[config.mk]
export PLATFORM = ihp-sg13g2
export DESIGN_NAME = pixel_plotter_flat
export DESIGN_NICKNAME = d
export VERILOG_FILES = /design/src/rtl/pixel_plotter_pkg.sv /design/src/rtl/pixel_plotter_if.sv /design/src/rtl/pixel_plotter_fifo.sv /design/src/rtl/pixel_plotter.sv /design/src/flat_wrapper.sv
export SDC_FILE = /design/constraint.sdc
export NUM_CORES = 1
export LEC_CHECK = 0
export BUFFER_PORTS_ARGS = -buffer_cell sg13g2_buf_1
export CELL_PAD_IN_SITES_DETAIL_PLACEMENT = 1
export CELL_PAD_IN_SITES_GLOBAL_PLACEMENT = 2
export CORE_MARGIN = 18
export CORE_UTILIZATION = 42
export CTS_BUF_LIST = sg13g2_buf_2 sg13g2_buf_4 sg13g2_buf_8
export CTS_CLUSTER_SIZE = 6
export DETAILED_ROUTE_END_ITERATION = 16
export HOLD_SLACK_MARGIN = 0.15
export PLACE_DENSITY = 0.9
export SETUP_SLACK_MARGIN = 0.05
export SYNTH_ARGS = -nofsm -noshare
export SYNTH_HDL_FRONTEND = slang
export SYNTH_SLANG_ARGS = --single-unit
[constraint.sdc]
create_clock -name clock -period 1.75 [get_ports clock]
set_clock_uncertainty 0.15 [all_clocks]
set_input_delay 0.175 -clock clock [delete_from_list [all_inputs] [get_ports clock]]
set_output_delay 0.175 -clock clock [all_outputs]
set_load 0.1 [all_outputs]
[src/rtl/pixel_plotter_pkg.sv]
// Shared constants and FSM encoding for the pixel plotter: coordinate/colour widths,
// screen geometry, framebuffer address width and default FIFO depth.
`ifndef X_BITES
`define X_BITES 8
`endif
`ifndef Y_BITES
`define Y_BITES 7
`endif

package pixel_plotter_pkg;

  localparam int X_BITES        = `X_BITES;
  localparam int Y_BITES        = `Y_BITES;
  localparam int COLOR_BITS     = 3;
  localparam int SCREEN_COLS    = 160;
  localparam int SCREEN_ROWS    = 120;
  localparam int FB_ADDR_W      = 15;
  localparam int PIX_FIFO_DEPTH = 8;

  typedef enum logic {
    ST_IDLE  = 1'b0,
    ST_WRITE = 1'b1
  } plot_state_t;

endpackage

[src/rtl/pixel_plotter_if.sv]
// Pixel-in / framebuffer-write-out bundle. The plotter takes the slave view; the
// renderer and memory port together drive the master view.
interface pixel_plotter_if
  import pixel_plotter_pkg::*;
#(
  parameter int X_W     = X_BITES,
  parameter int Y_W     = Y_BITES,
  parameter int COLOR_W = COLOR_BITS,
  parameter int ADDR_W  = FB_ADDR_W
);

  logic [X_W-1:0]     in_x;
  logic [Y_W-1:0]     in_y;
  logic [COLOR_W-1:0] in_color;
  logic               in_valid;
  logic               in_ready;
  logic [ADDR_W-1:0]  out_addr;
  logic [COLOR_W-1:0] out_color;
  logic               out_write;
  logic               out_ack;
  logic               busy;

  modport master (
    output in_x, in_y, in_color, in_valid, out_ack,
    input  in_ready, out_addr, out_color, out_write, busy
  );

  modport slave (
    input  in_x, in_y, in_color, in_valid, out_ack,
    output in_ready, out_addr, out_color, out_write, busy
  );

endinterface

[src/rtl/pixel_plotter_fifo.sv]
// pixel_fifo: synchronous FIFO with full/empty/count; a push while full is dropped
// even when a pop happens in the same cycle, and there is no empty bypass.
module pixel_fifo #(
  parameter int WIDTH = 18,
  parameter int DEPTH = 8
) (
  input  logic                       clock,
  input  logic                       reset,
  input  logic                       push,
  input  logic                       pop,
  input  logic [WIDTH-1:0]           wdata,
  output logic [WIDTH-1:0]           rdata,
  output logic                       full,
  output logic                       empty,
  output logic [$clog2(DEPTH):0]     count
);

  localparam int PTR_W = $clog2(DEPTH);
  localparam int CNT_W = PTR_W + 1;

  logic [WIDTH-1:0] mem [DEPTH];
  logic [PTR_W-1:0] wr_ptr;
  logic [PTR_W-1:0] rd_ptr;
  logic [CNT_W-1:0] count_q;
  logic             do_push;
  logic             do_pop;

  assign full    = (count_q == CNT_W'(DEPTH));
  assign empty   = (count_q == '0);
  assign count   = count_q;
  assign rdata   = mem[rd_ptr];
  assign do_push = push && !full;
  assign do_pop  = pop && !empty;

  // NOTE: the storage array has no reset; the pointers and count alone define validity,
  // and leaving it unreset lets it map onto plain RAM/register-file cells.
  always_ff @(posedge clock) begin
    if (do_push) mem[wr_ptr] <= wdata;
  end

  // NOTE: sequential state uses non-blocking assignments so every register samples
  // the pre-edge values regardless of statement order.
  always_ff @(posedge clock) begin
    if (reset) begin
      wr_ptr  <= '0;
      rd_ptr  <= '0;
      count_q <= '0;
    end else begin
      if (do_push) wr_ptr <= wr_ptr + 1'b1;
      if (do_pop)  rd_ptr <= rd_ptr + 1'b1;
      case ({do_push, do_pop})
        2'b10:   count_q <= count_q + 1'b1;
        2'b01:   count_q <= count_q - 1'b1;
        default: count_q <= count_q;
      endcase
    end
  end

endmodule

[src/rtl/pixel_plotter.sv]
// Buffers renderer pixel writes and issues held framebuffer write requests with ack.
// Define PIXEL_PLOTTER_CLIP_EN to drop off-screen pixels and expose clipped_count.
module pixel_plotter
  import pixel_plotter_pkg::*;
#(
  parameter int X_W           = X_BITES,
  parameter int Y_W           = Y_BITES,
  parameter int COLOR_W       = COLOR_BITS,
  parameter int SCREEN_WIDTH  = SCREEN_COLS,
  parameter int SCREEN_HEIGHT = SCREEN_ROWS,
  parameter int ADDR_W        = FB_ADDR_W,
  parameter int FIFO_DEPTH    = PIX_FIFO_DEPTH
) (
  input  logic          clock,
  input  logic          reset,
  pixel_plotter_if.slave bus
`ifdef PIXEL_PLOTTER_CLIP_EN
  ,
  output logic [15:0]   clipped_count
`endif
);

  localparam int DATA_W = X_W + Y_W + COLOR_W;
  localparam int CNT_W  = $clog2(FIFO_DEPTH) + 1;

  if (SCREEN_WIDTH * SCREEN_HEIGHT > (1 << ADDR_W)) begin : g_bad_geometry
    $error("pixel_plotter: screen does not fit in the framebuffer address width");
  end

  plot_state_t        state_q;
  plot_state_t        state_d;
  logic               accept;
  logic               fifo_push;
  logic               fifo_pop;
  logic               fifo_full;
  logic               fifo_empty;
  logic [CNT_W-1:0]   fifo_count;
  logic [DATA_W-1:0]  fifo_rdata;
  logic [X_W-1:0]     head_x;
  logic [Y_W-1:0]     head_y;
  logic [COLOR_W-1:0] head_color;
  logic [ADDR_W-1:0]  head_addr;
  logic [ADDR_W-1:0]  addr_q;
  logic [COLOR_W-1:0] color_q;

  assign bus.in_ready = !reset && !fifo_full;
  assign accept       = bus.in_valid && bus.in_ready;

`ifdef PIXEL_PLOTTER_CLIP_EN
  logic clip;

  assign clip      = (int'(bus.in_x) >= SCREEN_WIDTH) || (int'(bus.in_y) >= SCREEN_HEIGHT);
  assign fifo_push = accept && !clip;

  always_ff @(posedge clock) begin
    if (reset) begin
      clipped_count <= '0;
    end else if (accept && clip && (clipped_count != 16'hFFFF)) begin
      clipped_count <= clipped_count + 16'd1;
    end
  end
`else
  assign fifo_push = accept;
`endif

  pixel_fifo #(
    .WIDTH (DATA_W),
    .DEPTH (FIFO_DEPTH)
  ) u_fifo (
    .clock (clock),
    .reset (reset),
    .push  (fifo_push),
    .pop   (fifo_pop),
    .wdata ({bus.in_x, bus.in_y, bus.in_color}),
    .rdata (fifo_rdata),
    .full  (fifo_full),
    .empty (fifo_empty),
    .count (fifo_count)
  );

  assign {head_x, head_y, head_color} = fifo_rdata;
  // Zero-extend before the multiply so the product is formed at address width.
  assign head_addr = ADDR_W'(head_y) * ADDR_W'(SCREEN_WIDTH) + ADDR_W'(head_x);

  // NOTE: every always_comb output gets a default first so no path leaves it
  // unassigned, which would otherwise infer a latch.
  always_comb begin
    state_d  = state_q;
    fifo_pop = 1'b0;
    case (state_q)
      ST_IDLE: begin
        if (!fifo_empty) begin
          fifo_pop = 1'b1;
          state_d  = ST_WRITE;
        end
      end
      ST_WRITE: begin
        if (bus.out_ack) begin
          if (!fifo_empty) fifo_pop = 1'b1;
          else             state_d  = ST_IDLE;
        end
      end
      default: state_d = ST_IDLE;
    endcase
  end

  always_ff @(posedge clock) begin
    if (reset) begin
      state_q <= ST_IDLE;
      addr_q  <= '0;
      color_q <= '0;
    end else begin
      state_q <= state_d;
      if (fifo_pop) begin
        addr_q  <= head_addr;
        color_q <= head_color;
      end
    end
  end

  assign bus.out_write = (state_q == ST_WRITE);
  assign bus.out_addr  = addr_q;
  assign bus.out_color = color_q;
  assign bus.busy      = (fifo_count != '0) || (state_q == ST_WRITE);

endmodule

[src/flat_wrapper.sv]
// flat-port wrapper written by rule: the top's interface ports become plain ports
module pixel_plotter_flat import pixel_plotter_pkg::*;
#(
  parameter int X_W           = X_BITES,
  parameter int Y_W           = Y_BITES,
  parameter int COLOR_W       = COLOR_BITS,
  parameter int SCREEN_WIDTH  = SCREEN_COLS,
  parameter int SCREEN_HEIGHT = SCREEN_ROWS,
  parameter int ADDR_W        = FB_ADDR_W,
  parameter int FIFO_DEPTH    = PIX_FIFO_DEPTH
)
  (clock, reset, bus_in_x, bus_in_y, bus_in_color, bus_in_valid, bus_out_ack, bus_in_ready, bus_out_addr, bus_out_color, bus_out_write, bus_busy);
  pixel_plotter_if #(.X_W(X_W), .Y_W(Y_W), .COLOR_W(COLOR_W), .ADDR_W(ADDR_W)) bus_i ();
  input  logic clock;
  input  logic reset;
  input wire logic [$bits(bus_i.in_x)-1:0] bus_in_x;
  input wire logic [$bits(bus_i.in_y)-1:0] bus_in_y;
  input wire logic [$bits(bus_i.in_color)-1:0] bus_in_color;
  input wire logic [$bits(bus_i.in_valid)-1:0] bus_in_valid;
  input wire logic [$bits(bus_i.out_ack)-1:0] bus_out_ack;
  output wire logic [$bits(bus_i.in_ready)-1:0] bus_in_ready;
  output wire logic [$bits(bus_i.out_addr)-1:0] bus_out_addr;
  output wire logic [$bits(bus_i.out_color)-1:0] bus_out_color;
  output wire logic [$bits(bus_i.out_write)-1:0] bus_out_write;
  output wire logic [$bits(bus_i.busy)-1:0] bus_busy;
  assign bus_i.in_x = bus_in_x;
  assign bus_i.in_y = bus_in_y;
  assign bus_i.in_color = bus_in_color;
  assign bus_i.in_valid = bus_in_valid;
  assign bus_i.out_ack = bus_out_ack;
  assign bus_in_ready = bus_i.in_ready;
  assign bus_out_addr = bus_i.out_addr;
  assign bus_out_color = bus_i.out_color;
  assign bus_out_write = bus_i.out_write;
  assign bus_busy = bus_i.busy;
  pixel_plotter #(.X_W(X_W), .Y_W(Y_W), .COLOR_W(COLOR_W), .SCREEN_WIDTH(SCREEN_WIDTH), .SCREEN_HEIGHT(SCREEN_HEIGHT), .ADDR_W(ADDR_W), .FIFO_DEPTH(FIFO_DEPTH)) u_core (.clock(clock), .reset(reset), .bus(bus_i));
endmodule
[ihp-sg13g2_excerpts/config.mk]
# Excerpt of ihp-sg13g2/config.mk
# A value set with ?= is a default, which the design's own settings replace.
export DONT_USE_CELLS += \
sg13g2_lgcp_1 \
sg13g2_sighold \
sg13g2_slgcp_1 \
sg13g2_dfrbp_2
export CORE_MARGIN ?= 17.5
export PLACE_DENSITY ?= 0.65
export MIN_ROUTING_LAYER    ?= Metal2
export MAX_ROUTING_LAYER    ?= Metal5
[ihp-sg13g2_excerpts/tech.lef]
# Excerpt of ihp-sg13g2/lef/sg13g2_tech.lef
LAYER Metal1
  TYPE ROUTING ;
  DIRECTION HORIZONTAL ;
  PITCH 0.42 ;
  WIDTH 0.16 ;
END Metal1
LAYER Metal2
  TYPE ROUTING ;
  DIRECTION VERTICAL ;
  PITCH 0.48 ;
  WIDTH 0.20 ;
END Metal2
LAYER Metal3
  TYPE ROUTING ;
  DIRECTION HORIZONTAL ;
  PITCH 0.42 ;
  WIDTH 0.20 ;
END Metal3
LAYER Metal4
  TYPE ROUTING ;
  DIRECTION VERTICAL ;
  PITCH 0.48 ;
  WIDTH 0.20 ;
END Metal4
LAYER Metal5
  TYPE ROUTING ;
  DIRECTION HORIZONTAL ;
  PITCH 0.42 ;
  WIDTH 0.20 ;
END Metal5
# Excerpt of ihp-sg13g2/lef/sg13g2_stdcell.lef
SITE CoreSite
  CLASS CORE ;
  SIZE 0.48 BY 3.78 ;
END CoreSite
[ihp-sg13g2_excerpts/setRC.tcl]
# Excerpt of ihp-sg13g2/setRC.tcl
# kohm/um and pF/um, for estimates until the routed wires are extracted.
set_layer_rc -layer Metal2 -resistance 2.53519E-03 -capacitance 1.69121E-04
set_layer_rc -layer Metal3 -resistance 1.54329E-03 -capacitance 1.82832E-04
set_layer_rc -layer Metal4 -resistance 6.31424E-04 -capacitance 1.66454E-04
set_layer_rc -layer Metal5 -resistance 6.84051E-04 -capacitance 8.57431E-05
set_wire_rc -signal -resistance 2.07259E-03 -capacitance 1.73072E-04
set_wire_rc -clock -resistance 2.48603E-03 -capacitance 1.44812E-04
[ihp-sg13g2_excerpts/cells.lib]
/* An excerpt, not the whole library; the values are those that the flow read. Cells: for some kinds
   of gate, the type with the most instances after synthesis (run 1). It also covers part of the
   worst setup path after layout (run 1). Some of that path's arcs have their delay table, in full.
   Where several tables fit an arc's edges, the slowest sets its delay; tables that set no delay on
   this path are left out. Other cells, attributes and tables are omitted. */
/* ihp-sg13g2/lib/sg13g2_stdcell_typ_1p20V_25C.lib */
library (sg13g2_stdcell_typ_1p20V_25C) {
  delay_model : table_lookup;
  capacitive_load_unit (1,pf);
  leakage_power_unit : "1pW";
  time_unit : "1ns";
  voltage_unit : "1V";
  nom_temperature : 25;
  nom_voltage : 1.2;
  operating_conditions (sg13g2_stdcell_typ_1p20V_25C) {
    process : 1;
    temperature : 25;
    voltage : 1.2;
  }
  lu_table_template (TIMING_DELAY_7x7ds1) {
    variable_1 : input_net_transition;
    variable_2 : total_output_net_capacitance;
  }
  cell (sg13g2_buf_16) {
    area : 45.36;
    pin (X) {
      direction : "output";
      function : "A";
      max_capacitance : 4.8;
      timing () {
        related_pin : "A";
        timing_sense : positive_unate;
        timing_type : combinational;
        cell_fall (TIMING_DELAY_7x7ds1) {
          index_1 ("0.0186, 0.0966, 0.174, 0.3294, 0.6408, 1.263, 2.5074");
          index_2 ("0.001, 0.3744, 0.624, 1.0368, 1.728, 2.88, 4.8");
          values ( \
            "0.0631229, 0.12956, 0.165312, 0.223308, 0.320019, 0.480939, 0.749005", \
            "0.100157, 0.167888, 0.203552, 0.261638, 0.358405, 0.519348, 0.78702", \
            "0.124746, 0.194519, 0.230303, 0.288416, 0.385101, 0.546034, 0.813954", \
            "0.160312, 0.234926, 0.270804, 0.328902, 0.425571, 0.586231, 0.854067", \
            "0.208986, 0.292811, 0.329244, 0.386726, 0.482565, 0.643289, 0.910704", \
            "0.26891, 0.367907, 0.406347, 0.464199, 0.560185, 0.719694, 0.985989", \
            "0.346639, 0.465055, 0.50836, 0.569306, 0.66554, 0.826143, 1.0922" \
          );
        }
      }
    }
    pin (A) {
      direction : "input";
      capacitance : 0.0170499;
    }
  }
  cell (sg13g2_dfrbpq_1) {
    area : 48.9888;
    cell_leakage_power : 510.516;
    pin (Q) {
      direction : "output";
      function : "IQ";
      max_capacitance : 0.3;
    }
    pin (CLK) {
      direction : "input";
      capacitance : 0.00276968;
    }
    pin (D) {
      direction : "input";
      capacitance : 0.00141962;
    }
    pin (RESET_B) {
      direction : "input";
      capacitance : 0.00508666;
    }
    ff (IQ,IQN) {
      clear : "RESET_B'";
      clocked_on : "CLK";
      next_state : "D";
    }
  }
  cell (sg13g2_mux2_1) {
    area : 18.144;
    cell_leakage_power : 246.339;
    pin (X) {
      direction : "output";
      function : "(!S*A0)+(S*A1)";
      max_capacitance : 0.3;
    }
    pin (A0) {
      direction : "input";
      capacitance : 0.00278055;
    }
    pin (A1) {
      direction : "input";
      capacitance : 0.00288461;
    }
    pin (S) {
      direction : "input";
      capacitance : 0.00505031;
    }
  }
  cell (sg13g2_mux4_1) {
    area : 38.1024;
    pin (X) {
      direction : "output";
      function : "(A0*(!S0*!S1))+(A1*(S0*!S1))+(A2*(!S0*S1))+(A3*(S0*S1))";
      max_capacitance : 0.3;
      timing () {
        related_pin : "S0";
        timing_sense : negative_unate;
        timing_type : combinational;
        when : "(A2 * !A3 * S1)";
        cell_rise (TIMING_DELAY_7x7ds1) {
          index_1 ("0.0186, 0.0966, 0.174, 0.3294, 0.6408, 1.263, 2.5074");
          index_2 ("0.001, 0.0234, 0.039, 0.0648, 0.108, 0.18, 0.3");
          values ( \
            "0.175779, 0.256402, 0.301511, 0.373926, 0.494211, 0.694209, 1.02728", \
            "0.21308, 0.294029, 0.338883, 0.411314, 0.532334, 0.731548, 1.06431", \
            "0.238237, 0.318773, 0.363891, 0.436381, 0.556708, 0.756573, 1.09035", \
            "0.275811, 0.356416, 0.401294, 0.473722, 0.594029, 0.793962, 1.12679", \
            "0.329027, 0.40965, 0.454814, 0.527097, 0.647316, 0.847113, 1.1798", \
            "0.400326, 0.482234, 0.526959, 0.59931, 0.719753, 0.919616, 1.25221", \
            "0.490342, 0.573973, 0.618512, 0.691125, 0.811876, 1.01172, 1.34459" \
          );
        }
      }
    }
    pin (A0) {
      direction : "input";
      capacitance : 0.0027824;
    }
    pin (A1) {
      direction : "input";
      capacitance : 0.00275974;
    }
    pin (A2) {
      direction : "input";
      capacitance : 0.00278105;
    }
    pin (A3) {
      direction : "input";
      capacitance : 0.00284281;
    }
    pin (S0) {
      direction : "input";
      capacitance : 0.00824878;
    }
    pin (S1) {
      direction : "input";
      capacitance : 0.00501805;
    }
  }
  cell (sg13g2_nor2_1) {
    area : 7.2576;
    cell_leakage_power : 82.9235;
    pin (Y) {
      direction : "output";
      function : "!(A+B)";
      max_capacitance : 0.3;
    }
    pin (A) {
      direction : "input";
      capacitance : 0.00304068;
    }
    pin (B) {
      direction : "input";
      capacitance : 0.00291906;
    }
  }
  cell (sg13g2_or2_1) {
    area : 9.072;
    pin (X) {
      direction : "output";
      function : "(A+B)";
      max_capacitance : 0.3;
      timing () {
        related_pin : "B";
        timing_sense : positive_unate;
        timing_type : combinational;
        cell_fall (TIMING_DELAY_7x7ds1) {
          index_1 ("0.0186, 0.0966, 0.174, 0.3294, 0.6408, 1.263, 2.5074");
          index_2 ("0.001, 0.0234, 0.039, 0.0648, 0.108, 0.18, 0.3");
          values ( \
            "0.0860163, 0.150795, 0.186651, 0.244755, 0.340859, 0.500857, 0.767174", \
            "0.117977, 0.183621, 0.219802, 0.277703, 0.373874, 0.533891, 0.800031", \
            "0.140645, 0.207804, 0.244218, 0.302437, 0.398807, 0.558768, 0.825166", \
            "0.173712, 0.24389, 0.280525, 0.338969, 0.435678, 0.595908, 0.862273", \
            "0.219241, 0.296161, 0.333912, 0.39195, 0.488291, 0.648049, 0.914875", \
            "0.278542, 0.368128, 0.406942, 0.465618, 0.561354, 0.720658, 0.987016", \
            "0.355177, 0.464747, 0.507278, 0.568846, 0.667107, 0.827075, 1.09223" \
          );
        }
      }
    }
    pin (A) {
      direction : "input";
      capacitance : 0.00246875;
    }
    pin (B) {
      direction : "input";
      capacitance : 0.00229712;
    }
  }
}
Cells and area after synthesis (run 1), for the excerpt's cell types
{"cell_type": "dfrbpq_1", "count": 176, "area_um2": 8622.0}
{"cell_type": "mux2_1", "count": 164, "area_um2": 2975.6}
{"cell_type": "nor2_1", "count": 46, "area_um2": 333.8}
{"cell_type": "mux4_1", "count": 36, "area_um2": 1371.7}
{"cell_type": "or2_1", "count": 4, "area_um2": 36.3}
{"cell_type": "buf_16", "count": 1, "area_um2": 45.4}
{"cell_type": "types not in the excerpt (23)", "count": 209, "area_um2": 2110.1}
{"cell_type": "total", "count": 636, "area_um2": 15495.0}

Worst setup path after layout (run 1), arc by arc
With extracted wires. A load is pins plus wire; the timer also models wire resistance, so a delay can differ from the table's value at that load.
{"block": "layout_launch", "path_kind": "flip-flop to flip-flop", "launch_clock_arrival_ns": 0.3053}
{"cell_type": "dfrbpq_2", "arc": "CLK->Q", "edge_in_out": "rise->fall", "wire_delay_in_ns": 0.0000, "in_slew_ns": 0.0260, "fanout": 3, "load_pF": 0.0324, "cell_delay_ns": 0.2130, "out_arrival_ns": 0.5182}
{"cell_type": "buf_16", "arc": "A->X", "edge_in_out": "fall->fall", "wire_delay_in_ns": 0.0003, "in_slew_ns": 0.0621, "fanout": 6, "load_pF": 0.0528, "cell_delay_ns": 0.0928, "out_arrival_ns": 0.6113}
{"cell_type": "mux4_1", "arc": "S0->X", "edge_in_out": "fall->rise", "wire_delay_in_ns": 0.0015, "in_slew_ns": 0.0267, "fanout": 1, "load_pF": 0.0098, "cell_delay_ns": 0.2111, "out_arrival_ns": 0.8239}
{"cell_type": "mux2_2", "arc": "A1->X", "edge_in_out": "rise->rise", "wire_delay_in_ns": 0.0002, "in_slew_ns": 0.0592, "fanout": 4, "load_pF": 0.0241, "cell_delay_ns": 0.1453, "out_arrival_ns": 0.9694}
{"cell_type": "buf_2", "arc": "A->X", "edge_in_out": "rise->rise", "wire_delay_in_ns": 0.0004, "in_slew_ns": 0.0678, "fanout": 4, "load_pF": 0.0203, "cell_delay_ns": 0.1094, "out_arrival_ns": 1.0791}
{"cell_type": "o21ai_1", "arc": "B1->Y", "edge_in_out": "rise->fall", "wire_delay_in_ns": 0.0001, "in_slew_ns": 0.0523, "fanout": 1, "load_pF": 0.0050, "cell_delay_ns": 0.0577, "out_arrival_ns": 1.1370}
{"cell_type": "a221oi_1", "arc": "A1->Y", "edge_in_out": "fall->rise", "wire_delay_in_ns": 0.0000, "in_slew_ns": 0.0551, "fanout": 1, "load_pF": 0.0122, "cell_delay_ns": 0.2206, "out_arrival_ns": 1.3576}
{"cell_type": "xnor2_1", "arc": "B->Y", "edge_in_out": "rise->rise", "wire_delay_in_ns": 0.0002, "in_slew_ns": 0.2120, "fanout": 2, "load_pF": 0.0092, "cell_delay_ns": 0.1599, "out_arrival_ns": 1.5176}
{"cell_type": "and4_2", "arc": "D->X", "edge_in_out": "rise->rise", "wire_delay_in_ns": 0.0001, "in_slew_ns": 0.1287, "fanout": 3, "load_pF": 0.0169, "cell_delay_ns": 0.2400, "out_arrival_ns": 1.7578}
{"cell_type": "mux2_1", "arc": "S->X", "edge_in_out": "rise->fall", "wire_delay_in_ns": 0.0002, "in_slew_ns": 0.0673, "fanout": 1, "load_pF": 0.0030, "cell_delay_ns": 0.1654, "out_arrival_ns": 1.9233}
{"cell_type": "or2_1", "arc": "B->X", "edge_in_out": "fall->fall", "wire_delay_in_ns": 0.0000, "in_slew_ns": 0.0356, "fanout": 1, "load_pF": 0.0042, "cell_delay_ns": 0.1023, "out_arrival_ns": 2.0256}
{"block": "layout_path_end", "arrival_time_ns": 2.0256, "t_required_ns": 1.7923, "slack_ns": -0.2334}

==> impl_metrics.json, run 1 <==
{
  "status": "finished, violations left",
  "violations": "fanout limit, setup timing",
  "initial_core_util_pct": 42.81,
  "tns_ns": -1.249,
  "overflow": 0,
  "min_from": "u_core.bus.out_addr[6]",
  "finalHoldViolCount": 0,
  "ios": 43,
  "die_area_um2": 52020,
  "period_needed_ns": 1.983,
  "reg2reg_depth": 10,
  "crit_type": "reg2reg",
  "clock-sinks": 176,
  "synth_seq_cells": 176,
  "hold_depth": 2,
  "setup_viol": 8,
  "ir_drop_mv": 9.118,
  "core_um2": 36200,
  "min_to": "u_core.bus.out_addr[6]",
  "synth-seq-area-share_pct": 55.64,
  "synth_top_area_share_pct": 55.64,
  "whs_ns": 0.1470,
  "cts_root_buf": "buf_8",
  "hpwl_mm": 20.71,
  "powerDensity_nw_per_um2": 713.7,
  "syn-instance-count": 636,
  "drive_above_1_share_pct": 13.09,
  "wl_per_cell_um": 28.26,
  "diodes": 0,
  "dr_total_vias": 5616,
  "final_core_util_pct": 54.04,
  "ys_types": 29,
  "antenna_found_initial": 0,
  "max_freq_ghz": 0.5042,
  "dpl-instance-area_um2": 17570,
  "first_pass_iters": 4,
  "dp_worst_setup_slack_ns": -0.2524,
  "cts_inserted_buffers": 49,
  "wl_mm": 28.71,
  "min_path_type": "reg2reg",
  "rsz0062_at_grt": "true",
  "tightest_slew_ns": 0.4257,
  "io_buffers": 42,
  "yosysWarnings": 1,
  "syn_avg_cell_area_um2": 24.36,
  "setup_slack_ns": -0.2334,
  "r2r_end": "u_core.bus.out_addr[13]",
  "crit_path_end_kind": "flop",
  "synth.cell_area_um2": 15490,
  "insertion_delay_ns": 0.31,
  "finalCritPeriodShare_pct": 113.3,
  "row_count": 50,
  "required_ns": 1.79,
  "rrSetupSlack_ns": -0.23,
  "final_nets": 1024,
  "dieHeight_um": 228.1,
  "grt_max_degree": 17,
  "total_leakage_power_nw": 1082,
  "drv_fanout": 1,
  "fin_area_um2": 19560,
  "slew_headroom_pct": 83.02,
  "cts_htree_levels": 5,
  "finalMaxSlewViolations": 0,
  "cts_tree": "done",
  "synth_top_cell_by_area": "dfrbpq_1",
  "worstSetupStartpointType": "flop",
  "drtIter0Drc": 198,
  "track_usage_pct": 7.429,
  "syn2layout_area_growth_pct": 26.24,
  "tap_cells": 0,
  "clk_pin_slew_ns": 0.03,
  "max_cap_viol_count": 0,
  "grt_pass1_wl_mm": 43.98,
  "cp_max_fo": 6,
  "grt_pass1_vias": 6323,
  "die_w_um": 228.1,
  "arrival_ns": 2.03,
  "final_antenna_net_count": 0,
  "clockBufferDepth": 3,
  "route.detailed.drc": 0,
  "place_congestion": 0.4554,
  "ys_top_cells_by_area": "dfrbpq_1 (56%), mux2_1 (19%), mux4_1 (8.9%)",
  "viasPerCell": 5.528
}
cell usage after synthesis (all sizes together):
cell    instances
a21o            4
a21oi          17
a221oi          4
and2            3
and3            4
and4            1
buf            64
dfrbpq        176
inv             5
mux2          165
mux4           36
nand2          18
nand2b          7
nand3          11
nand4           1
nor2           46
nor2b           4
nor3           17
nor4            3
o21ai          18
or2             4
tiehi           1
xnor2          19
xor2            8
worst max-delay path: stages, from the launching register on:
cell,delay [ns]
dfrbpq_2,0.21
buf_16,0.09
mux4_1,0.21
mux2_2,0.15
buf_2,0.11
o21ai_1,0.06
a221oi_1,0.22
xnor2_1,0.16
and4_2,0.24
mux2_1,0.17
or2_1,0.10
state kept, by name, summed over array words and instances (netlist names), named ones only:
signal                cells
u_core.u_fifo.rd_ptr      3
u_core.bus.out_addr      15
u_core.bus.out_color      3
u_core.u_fifo.count       4
u_core.u_fifo.wr_ptr      3
u_core.u_fifo.mem       144
u_core.bus.out_write      1
layout by cell type (no fill, tap or decap), types with 14 or more instances in the layout:
| master | instances |
|---|---|
| a21oi_1 | 15 |
| xnor2_1 | 19 |
| mux2_1 | 158 |
| o21ai_1 | 18 |
| nor2_1 | 41 |
| tiehi | 176 |
| inv_1 | 21 |
| nand2_1 | 15 |
| buf_1 | 128 |
| buf_8 | 67 |
| nor3_1 | 14 |
| mux4_1 | 36 |
| dlygate4sd3_1 | 21 |
| buf_2 | 29 |
| dfrbpq_1 | 173 |
metrics by stage:
stage,cells,power [mW]
floorplan,811,9.329
global placement,907,10.28
detailed placement,907,10.38
CTS,1000,13.85
global route,1016,14.60
finish,1016,13.96
routing by layer:
layer / global-route usage (%) / share of wire (%) / routed length, um / vias to the layer above
Metal5: 0 / 0 / 0 / -
Metal4: 0.05062 / 1.2 / 348 / 0
Metal2: 18.19 / 54 / 15570 / 2553
Metal3: 12.10 / 45 / 12790 / 53
Metal1: - / - / - / 3010
where the power goes:
group | internal (mW) | switching [mW] | total [mW]
registers | 6.23 | 0.212 | 6.44
clock network | 2.08 | 1.22 | 3.30
logic | 1.94 | 2.28 | 4.22
total | 10.2 | 3.71 | 14.0
cell type report:
| cell class | instances | area, um2 |
|---|---|---|
| inverters | 5 | 27.22 |
| clock inverters | 16 | 87.09 |
| tie cells | 176 | 1277 |
| flip-flops and latches | 176 | 8627 |
| multi-input cells | 390 | 6280 |
| fillers | 2202 | 16640 |
| clock buffers | 49 | 1156 |
| repair buffers | 204 | 2107 |
how the worst max path moves through the flow:
| stage | from | end | slack, ns |
|---|---|---|---|
| 2_1_floorplan | flop | u_core.bus.out_addr[13] | -0.14 |
| 3_3_place_gp | flop | u_core.bus.out_addr[13] | -0.15 |
| 3_5_place_dp | flop | u_core.bus.out_addr[13] | -0.25 |
| 4_1_cts | flop | u_core.bus.out_addr[13] | -0.21 |
| 5_1_grt | flop | u_core.bus.out_addr[14] | -0.33 |
| 6_report | flop | u_core.bus.out_addr[13] | -0.23 |
kinds of logic (layout without fill, tap and decap cells):
group	Yosys count	after routing	share of synthesized area, %
other	1	176	0.04684
multiplexers	201	201	28.19
AND/OR/NAND/NOR	119	119	6.405
AO/OA/AOI/OAI	43	43	2.752
XOR/XNOR	27	27	2.529
flip-flops	176	176	55.64
buffers and inverters	69	274	4.438
what timing repair did:
| item | 4_1_cts | 5_1_grt |
|---|---|---|
| setup buffers | 9 | 17 |
| hold buffers | 21 | 0 |
| cloned | 0 | 0 |
| setup endpoints to repair | 67 | 89 |
| resized for setup | 15 | 26 |
| hold endpoints to repair | 149 | 0 |
| pin swaps | 5 | 16 |
No activity file was read; power rests on OpenSTA's default activity.
==> inputs of run 2 (changes only) <==
Settings changed: ABC_AREA set to 1, CELL_PAD_IN_SITES_DETAIL_PLACEMENT 1 to unset, CELL_PAD_IN_SITES_GLOBAL_PLACEMENT 2 to unset, CORE_UTILIZATION 42 to 56.
==> run 2 against run 1 <==
Effect of this change: the flow still finishes with violations (fanout limit, setup timing); global-route usage grew 4.7 points; synthesized area grew 6.8%; first-iteration DRC count grew to 5.1 times the previous value; clock power is 3% higher; flip-flop and latch count stayed put; sequential power increased by 6.7%; combinational power rose by 35%; largest power group unchanged.
==> impl_metrics.json, run 2 <==
{
  "initial_core_util_pct": 56.76,
  "wl_metal3_mm": 15.83,
  "max_freq_ghz": 0.4888,
  "syn-instance-count": 1085,
  "dpl.cell_count": 1368,
  "final_antenna_net_count": 0,
  "total_leakage_power_nw": 680.7,
  "clock-sinks": 176,
  "cts_inserted_buffers": 49,
  "diodes": 0,
  "required_ns": 1.78,
  "ys_top_cells_by_area": "dfrbpq_1 (52%), nand2_1 (11%), o21ai_1 (9.4%)",
  "synth_top_cell_by_area": "dfrbpq_1",
  "ys_types": 29,
  "io_buffers": 42,
  "syn_avg_cell_area_um2": 15.25,
  "drt-metal2-wl_mm": 20.61,
  "layout.cells.non_filler": 1525,
  "drive_above_1_share_pct": 13.31,
  "synth_seq_cells": 176,
  "route.detailed.drc": 0,
  "period_needed_ns": 2.046,
  "cts_htree_levels": 5,
  "top_register": "u_core.u_fifo.mem",
  "setup_slack_ns": -0.2957,
  "setup_viol": 8,
  "wl_mm": 42.63,
  "largest_reg_flops": 144,
  "synth-main-ff-cell": "dfrbpq_1",
  "die_w_um": 207.9,
  "grt_pass1_vias": 8908,
  "tightest_slew_ns": 0.4466,
  "viasPerCell": 6.266,
  "grt_max_degree": 17,
  "die_area_um2": 43220,
  "hpwl_mm": 22.98,
  "yosysMostFrequentCell": "nand2_1",
  "cts_tree": "done",
  "slew_headroom_pct": 82.19,
  "first_pass_iters": 4,
  "rsz0062_at_grt": "true",
  "core_um2": 29150,
  "track_usage_pct": 12.17,
  "finalHoldViolCount": 0,
  "syn2layout_area_growth_pct": 29.65,
  "ios": 43,
  "wl_per_cell_um": 27.96,
  "dp_worst_setup_slack_ns": -0.1099,
  "finalCritPeriodShare_pct": 116.9,
  "tns_ns": -1.653,
  "power_mw": 15.96,
  "antenna_found_initial": 0,
  "dieHeight_um": 207.9,
  "cts_root_buf": "buf_8",
  "dr_total_vias": 9555,
  "max_cap_viol_count": 0,
  "clk_pin_slew_ns": 0.03,
  "row_count": 45,
  "min_path_type": "reg2reg",
  "drtIter0Drc": 1012,
  "clockBufferDepth": 3,
  "finalMaxSlewViolations": 0,
  "crit_type": "reg2reg",
  "ir_drop_mv": 11.33,
  "grt_pass1_wl_mm": 60.74,
  "final_common_cell": "nand2_1",
  "synth-seq-area-share_pct": 52.11,
  "powerDensity_nw_per_um2": 744.2,
  "tap_cells": 0,
  "wl_metal4_mm": 6.029,
  "place_congestion": 0.4537,
  "cp_max_fo": 7,
  "insertion_delay_ns": 0.32,
  "violations": "fanout limit, setup timing",
  "layout.cells.most_common_list": "nand2_1 (214), tiehi (176), dfrbpq_1 (173)",
  "yosysWarnings": 1,
  "drv_fanout": 1,
  "yosys-top-cells-count": "nand2_1 (245), dfrbpq_1 (176), o21ai_1 (172)",
  "worstSetupStartpointType": "flop",
  "arrival_ns": 2.07,
  "final_nets": 1533,
  "overflow": 0,
  "synth_top_area_share_pct": 52.11,
  "synth.cell_area_um2": 16550,
  "status": "finished, violations left",
  "crit_path_end_kind": "flop"
}
-- run 2: cell types whose count changed after synthesis, moves of 7 or more --
cell      previous run  this run
a21oi_1             17        69
buf_1               37        46
buf_16               1         9
buf_2               14         6
inv_1                5        90
mux2_1             164         0
mux4_1              36         0
nand2_1             18       245
nand2_2              0        28
nand2b_1             7        68
nand3_1             11        74
nor2_1              46        39
o21ai_1             18       172
xnor2_1             19        11
-- run 2: cells by family (layout without fill, tap and decap cells) --
family	count (synthesis)	after routing	synth area share [%]
AOI/OAI and AO/OA	247	247	13.73
xor gates and xnor gates	13	13	1.140
buffers and inverters	163	428	8.937
DFF	176	176	52.11
other	1	176	0.04386
and+or+nand+nor	485	485	24.04
-- run 2: metrics by stage --
stage	util [%]	instance area (um2)	hold slack, ns
after global placement	63.43	18490	0.1239
after floorplan	-	17880	0.1067
final	73.59	21450	0.1402
after global routing	73.59	21450	0.1635
after CTS	72.37	21100	0.1504
after detailed placement	63.43	18490	0.1284
-- run 2: worst max-delay path: stages, from the launching register on --
cell and delay, ns:
dfrbpq_2 0.24, buf_16 0.11, inv_16 0.04, buf_8 0.08, nand2b_1 0.05, nand3_1 0.13, nand2_1 0.10, nand2_2 0.07
nand2_2 0.06, nand2_2 0.06, o21ai_1 0.17, a21oi_2 0.11, nor2b_2 0.06, nand3_1 0.12, nor2_2 0.11, nand3_1 0.13
a21oi_1 0.10
-- run 2: worst paths after layout --
path,start,cells past startpoint,slack [ns],end
worst min register to register,u_core.u_fifo.count[2],1,0.14,u_core.u_fifo.count[2]
worst min-delay path,u_core.u_fifo.count[2],1,0.14,u_core.u_fifo.count[2]
worst max-delay path,flop,16,-0.30,u_core.bus.out_addr[14]
worst max register to register,flop,16,-0.30,u_core.bus.out_addr[14]
-- run 2: layout make-up --
class,instances,area [um2]
multi-input cells,745,6613
clock inverters,16,87.09
repair buffers,269,3137
flip-flops and latches,176,8627
fillers,1067,7697
inverters,94,553.4
tie cells,176,1277
clock buffers,49,1156
-- run 2: power breakdown --
group	total (mW)	internal, mW	switching (mW)
Clock	3.40	2.08	1.32
Sequential	6.87	6.53	0.333
Combinational	5.70	2.17	3.53
-- run 2: metal layers --
layer	vias up	share of wire, %	global-route usage (%)
Metal2	4419	48	31.99
Metal3	783	37	16.96
Metal5	-	0.38	0
Metal4	23	14	1.569
Metal1	4330	-	-
-- run 2: what timing repair did --
item                       4_1_cts  5_1_grt
hold buffers                    63        0
setup buffers                   17       22
resized for setup               40       42
pin swaps                       23       19
hold endpoints to repair       166        0
gates cloned                     0        0
setup endpoints to repair        7      123
==> inputs of run 3 (changes only) <==
Settings changed: CAP_MARGIN set to 10, CORE_UTILIZATION 56 to 65, PLACE_DENSITY 0.9 to 0.95.
Clock period 1.75 ns to 2.65 ns, I/O delays scaled along.
==> run 3 against run 2 <==
Effect of this change: the flow finishes with violations (fanout limit); power down 38%; worst hold slack better by 0.010 ns; setup slack better by 0.52 ns; combinational power down 45%; first-iteration DRC count up 5.4%; final cell count down 5.6%; highest routed layer unchanged.
==> impl_metrics.json, run 3 (synthesis gave the netlist of run 2 again) <==
{
  "total_leakage_power_nw": 460.9,
  "core_um2": 24620,
  "dieHeight_um": 195.5,
  "grt_max_degree": 17,
  "slew_headroom_pct": 82.09,
  "drtIter0Drc": 1067,
  "tap_cells": 0,
  "multi_input_area_um2": 6437,
  "cpMostUsedCell": "nand2_1",
  "tns_ns": 0,
  "dr_total_vias": 9320,
  "track_usage_pct": 13.91,
  "final_common_cell": "nand2_1",
  "hpwl_mm": 23.13,
  "crit_chain": "buf_1 -> buf_1 -> a21oi_1 -> nand2_1 -> nand2_1 -> nand2_1 -> nand2_2 -> xnor2_1 -> nand2_2 -> nand2_2 -> nor2_2 -> nand3_1 -> nor2_2 -> nand3_1 -> nand2_1 -> a21oi_2",
  "cp_max_fo": 8,
  "cts_inserted_buffers": 49,
  "setup_viol": 0,
  "violations": "fanout limit",
  "final_antenna_net_count": 0,
  "die_w_um": 195.5,
  "wl_mm": 40.32,
  "max_freq_ghz": 0.4117,
  "drv_fanout": 1,
  "status": "finished, violations left",
  "min_from": "u_core.u_fifo.mem[3][4]",
  "finalHoldViolCount": 0,
  "cpMaxStageDelayCell": "dfrbpq_1",
  "initial_core_util_pct": 67.19,
  "required_ns": 2.68,
  "power_mw": 9.878,
  "fillers": 818,
  "wl_per_cell_um": 28.02,
  "seqCellArea_um2": 8622,
  "grt_pass1_wl_mm": 62.18,
  "powerDensity_nw_per_um2": 496.6,
  "top_register": "u_core.u_fifo.mem",
  "clock-sinks": 176,
  "ir_drop_mv": 6.476,
  "arrival_ns": 2.46,
  "cts_tree": "done",
  "largest_reg_flops": 144,
  "rsz0062_at_grt": "false",
  "finalCritPeriodShare_pct": 91.65,
  "min_path_type": "reg2reg",
  "crit_path_end_kind": "flop",
  "syn2layout_area_growth_pct": 20.22,
  "first_pass_iters": 5,
  "drive_above_1_share_pct": 6.880,
  "tightest_slew_ns": 0.4490,
  "worstSetupStartpointType": "flop",
  "viasPerCell": 6.477,
  "whs_ns": 0.1504,
  "ios": 43,
  "cts_root_buf": "buf_8",
  "row_count": 41,
  "path_delay_family": "simple AND/OR/NAND/NOR gates",
  "crit_type": "reg2reg",
  "use_metal2_pct": 36.93,
  "place_congestion": 0.4844,
  "cts_setup_buffers": 0,
  "io_buffers": 42,
  "grtUsagemetal4_pct": 3.455,
  "final_nets": 1447,
  "antenna_found_initial": 0,
  "use_metal3_pct": 17.90,
  "die_area_um2": 38240,
  "finalMaxSlewViolations": 0,
  "top_usage_layer": "Metal2",
  "layout.cells.most_common_list": "nand2_1 (245), dfrbpq_1 (176), tiehi (176)",
  "insertion_delay_ns": 0.31,
  "route.detailed.drc": 0,
  "clockBufferDepth": 3,
  "crit_buf_inv": 2,
  "clk_pin_slew_ns": 0.03,
  "worst_path_largest_cell_delay_ns": 0.30,
  "cts_htree_levels": 5,
  "diodes": 0,
  "rrSetupSlack_ns": 0.22,
  "grt_pass1_vias": 8939,
  "max_cap_viol_count": 0,
  "overflow": 0,
  "period_needed_ns": 2.429
}
==> run 3: cell count changes in the layout (fill, tap and decap cells not counted), sizes merged <==
cell,delta
buf,-72
dlygate4sd3,-14
==> run 3: per-layer routing <==
layer	routed length [um]	part of all wire (%)
Metal5	186	0.46
Metal4	6150	15
Metal3	14710	36
Metal2	19270	48
==> run 3: timing repair <==
item                      in CTS  in global routing
gates resized for setup        0                  0
hold endpoints to repair     107                  0
hold buffers                  49                  0
==> run 3: metrics by stage <==
stage	setup slack [ns]	instance area [um2]	std cells	utilization [%]
finish	0.2213	19890	1439	80.78
CTS	0.3138	19890	1439	80.78
floorplan	0.3757	17820	1260	-
global placement	0.5011	17850	1325	72.49
global route	0.06324	19890	1439	80.78
detailed placement	0.3870	17850	1325	72.49
==> run 3: cell type report <==
cell class / count / area share [%]
flip-flops and latches: 176 / 43.35
tie cells: 176 / 6.422
repair buffers: 183 / 8.957
inverters: 94 / 2.664
clock buffers: 49 / 5.810
clock inverters: 16 / 0.4378
multi-input cells: 745 / 32.36
==> run 3: worst paths after layout <==
check	end	depth (start not counted)
max reg2reg	u_core.bus.out_addr[13]	16
min reg2reg	u_core.u_fifo.mem[3][4]	2
min	u_core.u_fifo.mem[3][4]	2
max	u_core.bus.out_addr[13]	16
==> run 3: power breakdown <==
| group | internal, mW | switching (mW) |
|---|---|---|
| logic | 1.03 | 2.11 |
| clock network | 1.37 | 0.841 |
| registers | 4.31 | 0.217 |
| total | 6.71 | 3.16 |
==> run 3: worst min-delay path, cell delays in order, from the launching register on <==
cell and delay, ns:
dfrbpq_1 0.18, nand2_1 0.04, o21ai_1 0.04
